===== config.mk =====
export PLATFORM = asap7
export DESIGN_NAME = apb_req_arbiter
export DESIGN_NICKNAME = d
export VERILOG_FILES = /design/src/rtl/apb_arb_pkg.sv /design/src/rtl/rr_arbiter.sv /design/src/rtl/apb_req_arbiter.sv
export SDC_FILE = /design/constraint.sdc
export NUM_CORES = 1
export LEC_CHECK = 0
export ABC_AREA = 1
export BUFFER_PORTS_ARGS = -buffer_cell BUFx2_ASAP7_75t_R
export CAP_MARGIN = 0
export CELL_PAD_IN_SITES_DETAIL_PLACEMENT = 2
export CELL_PAD_IN_SITES_GLOBAL_PLACEMENT = 2
export CORE_UTILIZATION = 30
export CORNER = WC
export CTS_CLUSTER_SIZE = 30
export DETAILED_ROUTE_END_ITERATION = 16
export PLACE_DENSITY = 0.95
export SLEW_MARGIN = 10
export SYNTH_ARGS = -nofsm -noshare
export SYNTH_HDL_FRONTEND = slang
export SYNTH_SLANG_ARGS = --single-unit

===== constraint.sdc =====
# times in ps, capacitances in fF
create_clock -name PCLK -period 1050 [get_ports PCLK]
set_input_delay 210 -clock PCLK [delete_from_list [all_inputs] [get_ports PCLK]]
set_output_delay 210 -clock PCLK [all_outputs]
set_load 0.5 [all_outputs]

===== src/rtl/apb_arb_pkg.sv =====
// Shared types and default parameter values for the APB request arbiter.
package apb_arb_pkg;

    typedef enum logic [1:0] {
        IDLE   = 2'd0,
        SETUP  = 2'd1,
        ACCESS = 2'd2
    } state_e;

    localparam int DEF_N_REQ   = 2;
    localparam int DEF_ADDR_W  = 32;
    localparam int DEF_DATA_W  = 32;
    localparam int DEF_TIMEOUT = 16;

endpackage


===== src/rtl/rr_arbiter.sv =====
// Combinational round-robin picker: searches upward from the requester
// after i_ptr (wrapping), skipping anyone in the exclude mask.
module rr_arbiter #(
    parameter int N_REQ = 2,
    parameter int PTR_W = (N_REQ > 1) ? $clog2(N_REQ) : 1
) (
    input  logic [N_REQ-1:0] i_req,
    input  logic [PTR_W-1:0] i_ptr,
    input  logic [N_REQ-1:0] i_excl,
    output logic [N_REQ-1:0] o_gnt,
    output logic             o_valid
);

    logic [N_REQ-1:0] w_masked;

    assign w_masked = i_req & ~i_excl;

    // First masked request found after the pointer wins.
    always_comb begin
        logic [PTR_W-1:0] w_idx;
        logic             w_found;
        o_gnt   = '0;
        w_found = 1'b0;
        w_idx   = '0;
        for (int i = 1; i <= N_REQ; i++) begin
            w_idx = PTR_W'((int'(i_ptr) + i) % N_REQ);
            if (!w_found && w_masked[w_idx]) begin
                o_gnt[w_idx] = 1'b1;
                w_found      = 1'b1;
            end
        end
        o_valid = w_found;
    end

endmodule


===== src/rtl/apb_req_arbiter.sv =====
// Shares one APB master port between N_REQ requesters: round-robin grant,
// command latch, SETUP/ACCESS sequencing, wait-state timeout, done/rdata/err return.
//
// state  | meaning
// IDLE   | bus quiet, waiting for any request
// SETUP  | PSEL high, PENABLE low, one cycle
// ACCESS | PSEL/PENABLE high until PREADY or timeout
module apb_req_arbiter
    import apb_arb_pkg::*;
#(
    parameter int N_REQ   = DEF_N_REQ,
    parameter int ADDR_W  = DEF_ADDR_W,
    parameter int DATA_W  = DEF_DATA_W,
    parameter int TIMEOUT = DEF_TIMEOUT
) (
    input  logic                     PCLK,
    input  logic                     PRESETn,
    input  logic [N_REQ-1:0]         req_i,
    input  logic [N_REQ-1:0]         req_write_i,
    input  logic [N_REQ*ADDR_W-1:0]  req_addr_i,
    input  logic [N_REQ*DATA_W-1:0]  req_wdata_i,
    output logic [N_REQ-1:0]         gnt_o,
    output logic [N_REQ-1:0]         done_o,
    output logic [DATA_W-1:0]        rdata_o,
    output logic                     err_o,
    output logic                     PSEL,
    output logic                     PENABLE,
    output logic                     PWRITE,
    output logic [ADDR_W-1:0]        PADDR,
    output logic [DATA_W-1:0]        PWDATA,
    input  logic [DATA_W-1:0]        PRDATA,
    input  logic                     PREADY,
    input  logic                     PSLVERR
);

    localparam int PTR_W   = (N_REQ > 1) ? $clog2(N_REQ) : 1;
    localparam int CNT_W   = (TIMEOUT > 0) ? $clog2(TIMEOUT + 1) : 1;
    localparam int TO_LAST = (TIMEOUT > 0) ? TIMEOUT - 1 : 0;
    localparam bit TO_EN   = (TIMEOUT != 0);

    state_e              r_state;
    state_e              w_state_nxt;
    logic                r_psel;
    logic                r_penable;
    logic                r_pwrite;
    logic [ADDR_W-1:0]   r_paddr;
    logic [DATA_W-1:0]   r_pwdata;
    logic [N_REQ-1:0]    r_gnt;
    logic [PTR_W-1:0]    r_ptr;
    logic [CNT_W-1:0]    r_cnt;

    logic [N_REQ-1:0]    w_excl;
    logic [N_REQ-1:0]    w_arb_gnt;
    logic                w_arb_valid;
    logic [PTR_W-1:0]    w_win_idx;
    logic                w_win_write;
    logic [ADDR_W-1:0]   w_win_addr;
    logic [DATA_W-1:0]   w_win_wdata;
    logic                w_timeout;
    logic                w_cmpl;
    logic                w_load;

    // The current owner must not win the back-to-back slot it is finishing.
    assign w_excl = (r_state == ACCESS) ? r_gnt : '0;

    rr_arbiter #(
        .N_REQ (N_REQ),
        .PTR_W (PTR_W)
    ) u_rr (
        .i_req   (req_i),
        .i_ptr   (r_ptr),
        .i_excl  (w_excl),
        .o_gnt   (w_arb_gnt),
        .o_valid (w_arb_valid)
    );

    // Select the winner's command and index from the one-hot grant.
    always_comb begin
        w_win_idx   = '0;
        w_win_write = 1'b0;
        w_win_addr  = '0;
        w_win_wdata = '0;
        for (int k = 0; k < N_REQ; k++) begin
            if (w_arb_gnt[k]) begin
                w_win_idx   = PTR_W'(k);
                w_win_write = req_write_i[k];
                w_win_addr  = req_addr_i[k*ADDR_W +: ADDR_W];
                w_win_wdata = req_wdata_i[k*DATA_W +: DATA_W];
            end
        end
    end

    assign w_timeout = TO_EN && (r_state == ACCESS) && !PREADY
                       && (r_cnt == CNT_W'(TO_LAST));
    assign w_cmpl    = (r_state == ACCESS) && (PREADY || w_timeout);

    // Next state, command-load strobe and completion outputs.
    always_comb begin
        w_state_nxt = r_state;
        w_load      = 1'b0;
        done_o      = '0;
        rdata_o     = '0;
        err_o       = 1'b0;
        case (r_state)
            IDLE: begin
                if (w_arb_valid) begin
                    w_state_nxt = SETUP;
                    w_load      = 1'b1;
                end
            end
            SETUP: begin
                w_state_nxt = ACCESS;
            end
            ACCESS: begin
                if (w_cmpl) begin
                    done_o  = r_gnt;
                    rdata_o = PREADY ? PRDATA : '0;
                    err_o   = PREADY ? PSLVERR : 1'b1;
                    if (w_arb_valid) begin
                        w_state_nxt = SETUP;
                        w_load      = 1'b1;
                    end else begin
                        w_state_nxt = IDLE;
                    end
                end
            end
            default: begin
                w_state_nxt = IDLE;
            end
        endcase
    end

    // State, registered APB outputs, grant, pointer and wait counter.
    always_ff @(posedge PCLK) begin
        if (!PRESETn) begin
            r_state   <= IDLE;
            r_psel    <= 1'b0;
            r_penable <= 1'b0;
            r_pwrite  <= 1'b0;
            r_paddr   <= '0;
            r_pwdata  <= '0;
            r_gnt     <= '0;
            r_ptr     <= PTR_W'(N_REQ - 1);
            r_cnt     <= '0;
        end else begin
            r_state   <= w_state_nxt;
            r_psel    <= (w_state_nxt != IDLE);
            r_penable <= (w_state_nxt == ACCESS);
            if (w_load) begin
                r_pwrite <= w_win_write;
                r_paddr  <= w_win_addr;
                r_pwdata <= w_win_wdata;
                r_gnt    <= w_arb_gnt;
                r_ptr    <= w_win_idx;
                r_cnt    <= '0;
            end else begin
                if (w_state_nxt == IDLE) begin
                    r_gnt <= '0;
                end
                if ((r_state == ACCESS) && !PREADY) begin
                    r_cnt <= r_cnt + 1'b1;
                end
            end
        end
    end

    assign PSEL    = r_psel;
    assign PENABLE = r_penable;
    assign PWRITE  = r_pwrite;
    assign PADDR   = r_paddr;
    assign PWDATA  = r_pwdata;
    assign gnt_o   = r_gnt;

endmodule


==> flow_summary.yaml, run 1 <==
outcome:
  status: "complete, no violations"
pwr:
  p_clk_share_pct: 24.4
  p_per_area_nw_per_um2: 1840
  switching_share_pct: 34.1
  p_leak_nw: 1160
  seqPwrFrac_pct: 41.9
  p_int_w: 0.000119
  vdd_drop_max_mv: 0.455
  power_frac_comb_pct: 33.7
  p_sw_w: 0.0000623
sta:
  rsz0062_at_grt: "false"
  whs_ps: 93.4
  fin_crit_ps: 694
  max-slew-margin-rel_pct: 16.1
  drv_slew: 0
  hold_violations: 0
  fin_ws_ps: 356
  clock.fmax_mhz: 1440
  post-route-period-util_pct: 66.1
  worst_slew_pin_slew_ps: 268
  fin_tns_setup_ps: 0
  skew_ps: 6.22
  setup_viol_count_final: 0
layout:
  num_antenna_cells: 0
  drive_gt1_share_pct: 31.1
  synthToLayoutAreaGrowth_pct: 28.4
  final_nets: 1149
  multi_input_area_um2: 41.9
  seq_area_um2: 22.2
  fin_util_pct: 38.9
  fill_cells: 1701
route:
  avgViaCountPerCell: 5.87
  wl_m2_um: 808
  first_iter_violations: 94
  wl_per_cell_um: 2.04
  drc: 0
  drtPass1Iterations: 2
  wl_mm: 2.25
  vias: 6482
  routed-wl-m4_um: 278
  dr_wl_m3_mm: 1.06
  antenna_left: 0
global_route:
  grt_usage_pct: 8.48
  grt_max_degree: 68
  grt_pass1_vias: 7080
  grt.overflow.total: 0
  grt_pass1_wl_mm: 3.54
critical_path:
  end_kind: "output port"
  critPathMaxFanout: 34
  crit_required_ps: 840
  worst_r2r_endpoint: "PWDATA[18]"
  start_kind: "input pin"
  critPathArrivalTime_ps: 484
  reg2reg_from: "r_state[0]"
  r2r_slack_ps: 399
  cp-startpoint: "PREADY"
  path_class: "input pin to output port"
  ff2ff_path_depth: 9
clock_tree:
  postCtsHoldBufs: 0
  cts-resized-gates: 0
  cts_max_path_buffers: 2
  root_buffer: "BUFx4"
  cts_setup_buffers: 0
  cts_tree: "built"
  clk_latency_ps: 93
  cts.clk_slew.worst_paths_ps: 34
  cts_buffers: 9
  cts_sinks: 76
  htreeDepth: 3
synth:
  synth_top_flop_cell: "DFFHQNx1"
  syn-cell-area_um2: 77.2
  yosys-top-cells-area: "DFFHQNx1 29%, OAI21x1 21%, NOR2x1 16%"
  synth_most_common_cell: "INVx1"
  synth_comb_area_leader: "compound AO/OA/AOI/OAI gates"
  yosys.area_share.simple_pct: 21.8
  synth_top_area_cell: "DFFHQNx1"
  syn_inst: 741
  synthArstFlopShare_pct: 0
  synth_compound_area_share_pct: 31.8
  synth_fa_ha_area_share_pct: 0
  synth_top_cell_area_share_pct: 28.7
  synth_cell_types: 20
  synth-seq-area-share_pct: 28.7
  synth_nets: 909
  yosys-top-cells-count: "209 x INVx1, 139 x NOR2x1, 139 x OAI21x1"
  synth_seq_cells: 76
  syn_avg_cell_area_um2: 0.104
  synth_xor_area_share_pct: 0.623
  ys.warnings.count: 1
die:
  ios: 272
  rows: 59
  start_util_pct: 30.3
  die_y_um: 18.0
  dieArea_um2: 325
  coreArea_um2: 255
  die_w_um: 18.0
place:
  pre_cts_ws_ps: 282
  hpwl_mm: 1.83
  gp_congestion: 0.541
  numPortBuffers: 271
hold_path:
  min_to: "PADDR[21]"
  hold_start: "PADDR[21]"
  hp-class: "flop to flop"
  hold_depth: 3
job:
  maxCapViolations: 0
## worst max path at each step
stage / endpoint / slack (ps) / depth (start not counted)
3_3_place_gp: PWDATA[23] / 297 / 8
3_5_place_dp: PWDATA[20] / 282 / 8
4_1_cts: err_o / 354 / 5
6_report: err_o / 356 / 5
2_1_floorplan: err_o / 489 / 4
5_1_grt: err_o / 338 / 5
## layout by cell type, fill, tap and decap left out
master / count
BUFx2: 276
NOR2x2: 1
OA21x2: 1
AO21x1: 1
DFFHQNx1: 76
INVx2: 1
AOI21x1: 69
AND2x2: 2
BUFx5: 1
OA211x2: 1
OAI21x1: 139
INVx1: 208
BUFx6f: 2
BUFx10: 2
NOR3x1: 2
AND3x1: 37
INVx3: 3
INVx4: 1
BUFx4: 9
XOR2x2: 3
BUFx3: 4
NOR2x1: 139
NAND2x1: 7
NAND3x1: 1
## per-stage QoR
step                      instances  cell area (µm²)  total power [W]
after floorplan                 741             77.2         0.000122
after global placement         1088             97.4         0.000141
after detailed placement       1088             97.4         0.000142
after CTS                      1104             99.1         0.000185
after global routing           1104             99.1         0.000191
final                          1104             99.1         0.000183
## per-layer routing
metal / track usage [%] / share of wire, %
M7: 0 / 0
M6: 0 / 0
M5: 2.42 / 4.7
M4: 4.82 / 12
M3: 17.3 / 47
M2: 16.9 / 36
## critical path, cell delays in order
cell	delay (ps)
BUFx2	75
INVx1	54
OAI21x1	45
OA211x2	66
BUFx2	32
## cells by family after synthesis
family	after synthesis
AOI/OAI and AO/OA	211
xor gates and xnor gates	3
buffers and inverters	262
DFF	76
and+or+nand+nor	189
## power by group through the flow
stage                     registers (W)  logic [W]  clock network, W
after floorplan               0.0000791  0.0000432                 0
after global placement        0.0000792  0.0000615                 0
after detailed placement      0.0000793  0.0000627                 0
after CTS                     0.0000765  0.0000627         0.0000459
after global routing          0.0000767  0.0000658         0.0000481
final                         0.0000765  0.0000616         0.0000447
## sequential cells by signal, summed over array words and instances, names as in the netlist
signal   cells
r_ptr        1
r_cnt        5
PWRITE       1
PWDATA      32
gnt_o        2
PSEL         1
r_state      2
PADDR       32
## final cells by class
| class | instances | area share [%] |
|---|---|---|
| sequential | 76 | 22.4 |
| inverter | 210 | 9.32 |
| clock inverter | 3 | 0.221 |
| timing repair buffer | 281 | 20.9 |
| tap | 118 | 3.47 |
| multi-input combinational | 403 | 42.2 |
| clock buffer | 13 | 1.49 |
No activity file was read; power rests on OpenSTA's default activity.
==> inputs of run 2 (changes only) <==
Settings changed: ABC_AREA 1 to 0, CORE_UTILIZATION 30 to 26, PLACE_DENSITY 0.95 to 0.92.
Clock period 1050 ps to 672 ps, I/O delays scaled along.
==> flow_summary.yaml, run 2 <==
critical_path:
  path_cells: "INVx2, AND3x1, BUFx2, AND2x2, BUFx2"
  path_class: "flop to output port"
  critPathArrivalTime_ps: 473
  cpMostUsedCell: "BUFx2"
  critPathMaxFanout: 32
  crit_slowest_cell: "DFFHQNx1"
  cpPeakStageDelay_ps: 117
  start_kind: "flop"
  crit_required_ps: 538
  end_kind: "output port"
sta:
  post-route-period-util_pct: 90.4
  skew_ps: 5.83
  drv_slew: 0
  setup_viol_count_final: 0
  clock.fmax_mhz: 1650
  rsz0062_at_grt: "false"
  max-slew-margin-rel_pct: 28.4
  worst_slew_pin_slew_ps: 229
  hold_violations: 0
  fin_tns_setup_ps: 0
  fin_crit_ps: 608
pwr:
  p_per_area_nw_per_um2: 3360
  p_leak_nw: 1070
  finalPower_w: 0.000281
  vdd_drop_max_mv: 1.12
synth:
  synth_compound_area_share_pct: 34.0
  synthArstFlopShare_pct: 0
  yosys-top-cells-count: "205 x INVx1, 76 x DFFHQNx1, 66 x OAI22x1"
  synth-seq-area-share_pct: 36.1
  synth_top_flop_cell: "DFFHQNx1"
  synth_top_cell_area_share_pct: 36.1
  synth_seq_cells: 76
  synth_top_area_cell: "DFFHQNx1"
  syn-cell-area_um2: 61.3
  synth_most_common_cell: "INVx1"
  syn_inst: 520
  ys.warnings.count: 1
  synth_xor_area_share_pct: 0.785
  yosys.area_share.simple_pct: 8.25
  synth_cell_types: 31
  synth_nets: 688
  syn_avg_cell_area_um2: 0.118
  synth_fa_ha_area_share_pct: 0
  yosys-top-cells-area: "DFFHQNx1 36%, OAI22x1 16%, INVx1 15%"
  synth_comb_area_leader: "compound AO/OA/AOI/OAI gates"
layout:
  num_antenna_cells: 0
  final_cell_mix: "275 x BUFx2, 205 x INVx1, 76 x DFFHQNx1"
  final_cell_area_um2: 83.8
  fin_util_pct: 36.3
  final_cell_count_no_fill: 895
  final_nets: 947
  synthToLayoutAreaGrowth_pct: 36.7
  fill_cells: 1485
  drive_gt1_share_pct: 52.5
  final_common_cell: "BUFx2"
die:
  die_w_um: 17.4
  dieArea_um2: 301
  rows: 56
  die_y_um: 17.4
  ios: 272
  coreArea_um2: 231
  start_util_pct: 26.5
route:
  routed-wl-m4_um: 215
  first_iter_violations: 48
  vias: 5289
  antenna_left: 0
  wl_per_cell_um: 2.10
  drc: 0
  avgViaCountPerCell: 5.91
  wl_m2_um: 685
  wl_mm: 1.88
  drtPass1Iterations: 4
  dr_wl_m3_um: 834
job:
  maxCapViolations: 0
global_route:
  grt_pass1_vias: 5593
  grt_usage_pct: 7.59
  grt_pass1_wl_mm: 2.87
  grt_max_degree: 33
  grt.overflow.total: 0
place:
  numPortBuffers: 271
  placed_area_um2: 81.7
  hpwl_mm: 1.59
  dp_cells: 880
  gp_congestion: 0.518
hold_path:
  hp-class: "flop to flop"
clock_tree:
  root_buffer: "BUFx4"
  postCtsHoldBufs: 0
  cts_buffers: 9
  cts_setup_buffers: 0
  cts_max_path_buffers: 2
  clk_latency_ps: 91
  cts-resized-gates: 0
  cts_sinks: 76
  cts_tree: "built"
  cts.clk_slew.worst_paths_ps: 35
  htreeDepth: 3
outcome:
  status: "complete, no violations"
run 2: cell types whose count changed after synthesis, moves of 4 or more:
cell     change
AND2x2      +33
AND3x1      -34
AO22x1       +4
AO22x2      +60
AOI21x1     -68
BUFx12f      +4
BUFx2       -33
BUFx3        +7
INVx1        -4
NAND2x1      -6
NOR2x1     -133
OAI21x1    -135
OAI22x1     +66
OR2x2        +6
run 2: cell type report:
cell class / count / area (µm²) / share of cell area, %
flip-flops and latches: 76 / 22.2 / 26.4
clock inverters: 1 / 0.0729 / 0.0869
well taps: 112 / 3.27 / 3.89
clock buffers: 14 / 2.08 / 2.49
repair buffers: 281 / 20.7 / 24.7
inverters: 207 / 9.10 / 10.9
multi-input cells: 204 / 26.4 / 31.5
run 2: final timing paths:
| kind | end | slack, ps | from | cells after the start |
|---|---|---|---|---|
| worst max-delay path | rdata_o[4] | 64 | r_state[1] | 5 |
| worst min-delay path | PADDR[30] | 79 | PADDR[30] | 1 |
| worst max register to register | PWDATA[4] | 168 | r_state[0] | 6 |
| worst min register to register | PADDR[30] | 79 | PADDR[30] | 1 |
run 2: where the power goes:
group	leakage [nW]	internal (W)	switching [W]
Combinational	824	0.0000378	0.0000364
Clock	40.4	0.0000477	0.0000367
Sequential	205	0.000119	0.00000328
run 2: routing by layer:
metal / vias to the layer above / global-route usage, % / share of wire [%]
M1: 2134 / - / -
M2: 2678 / 15.1 / 36
M3: 327 / 14.6 / 44
M4: 150 / 4.05 / 11
M5: 0 / 3.61 / 7.8
M6: 0 / 0 / 0
M7: - / 0 / 0
run 2: logic make-up (layout without fill, tap and decap cells):
family / Yosys count / in the layout
compound gates: 145 / 145
xor+xnor: 3 / 3
simple gates: 56 / 56
buf+inv: 240 / 503
flops: 76 / 76
run 2: stage by stage:
stage	hold WS, ps	setup WS, ps
floorplan	74.6	261
global placement	77.0	156
detailed placement	78.6	149
finish	79.2	64.4
global route	83.0	32.9
CTS	80.2	55.0
run 2: critical path: cells and delay by family, from the launching register on:
kind / cells / cell delay, ps
buffers and inverters: 3 / 155
flip-flops: 1 / 117
AND/OR/NAND/NOR: 2 / 101
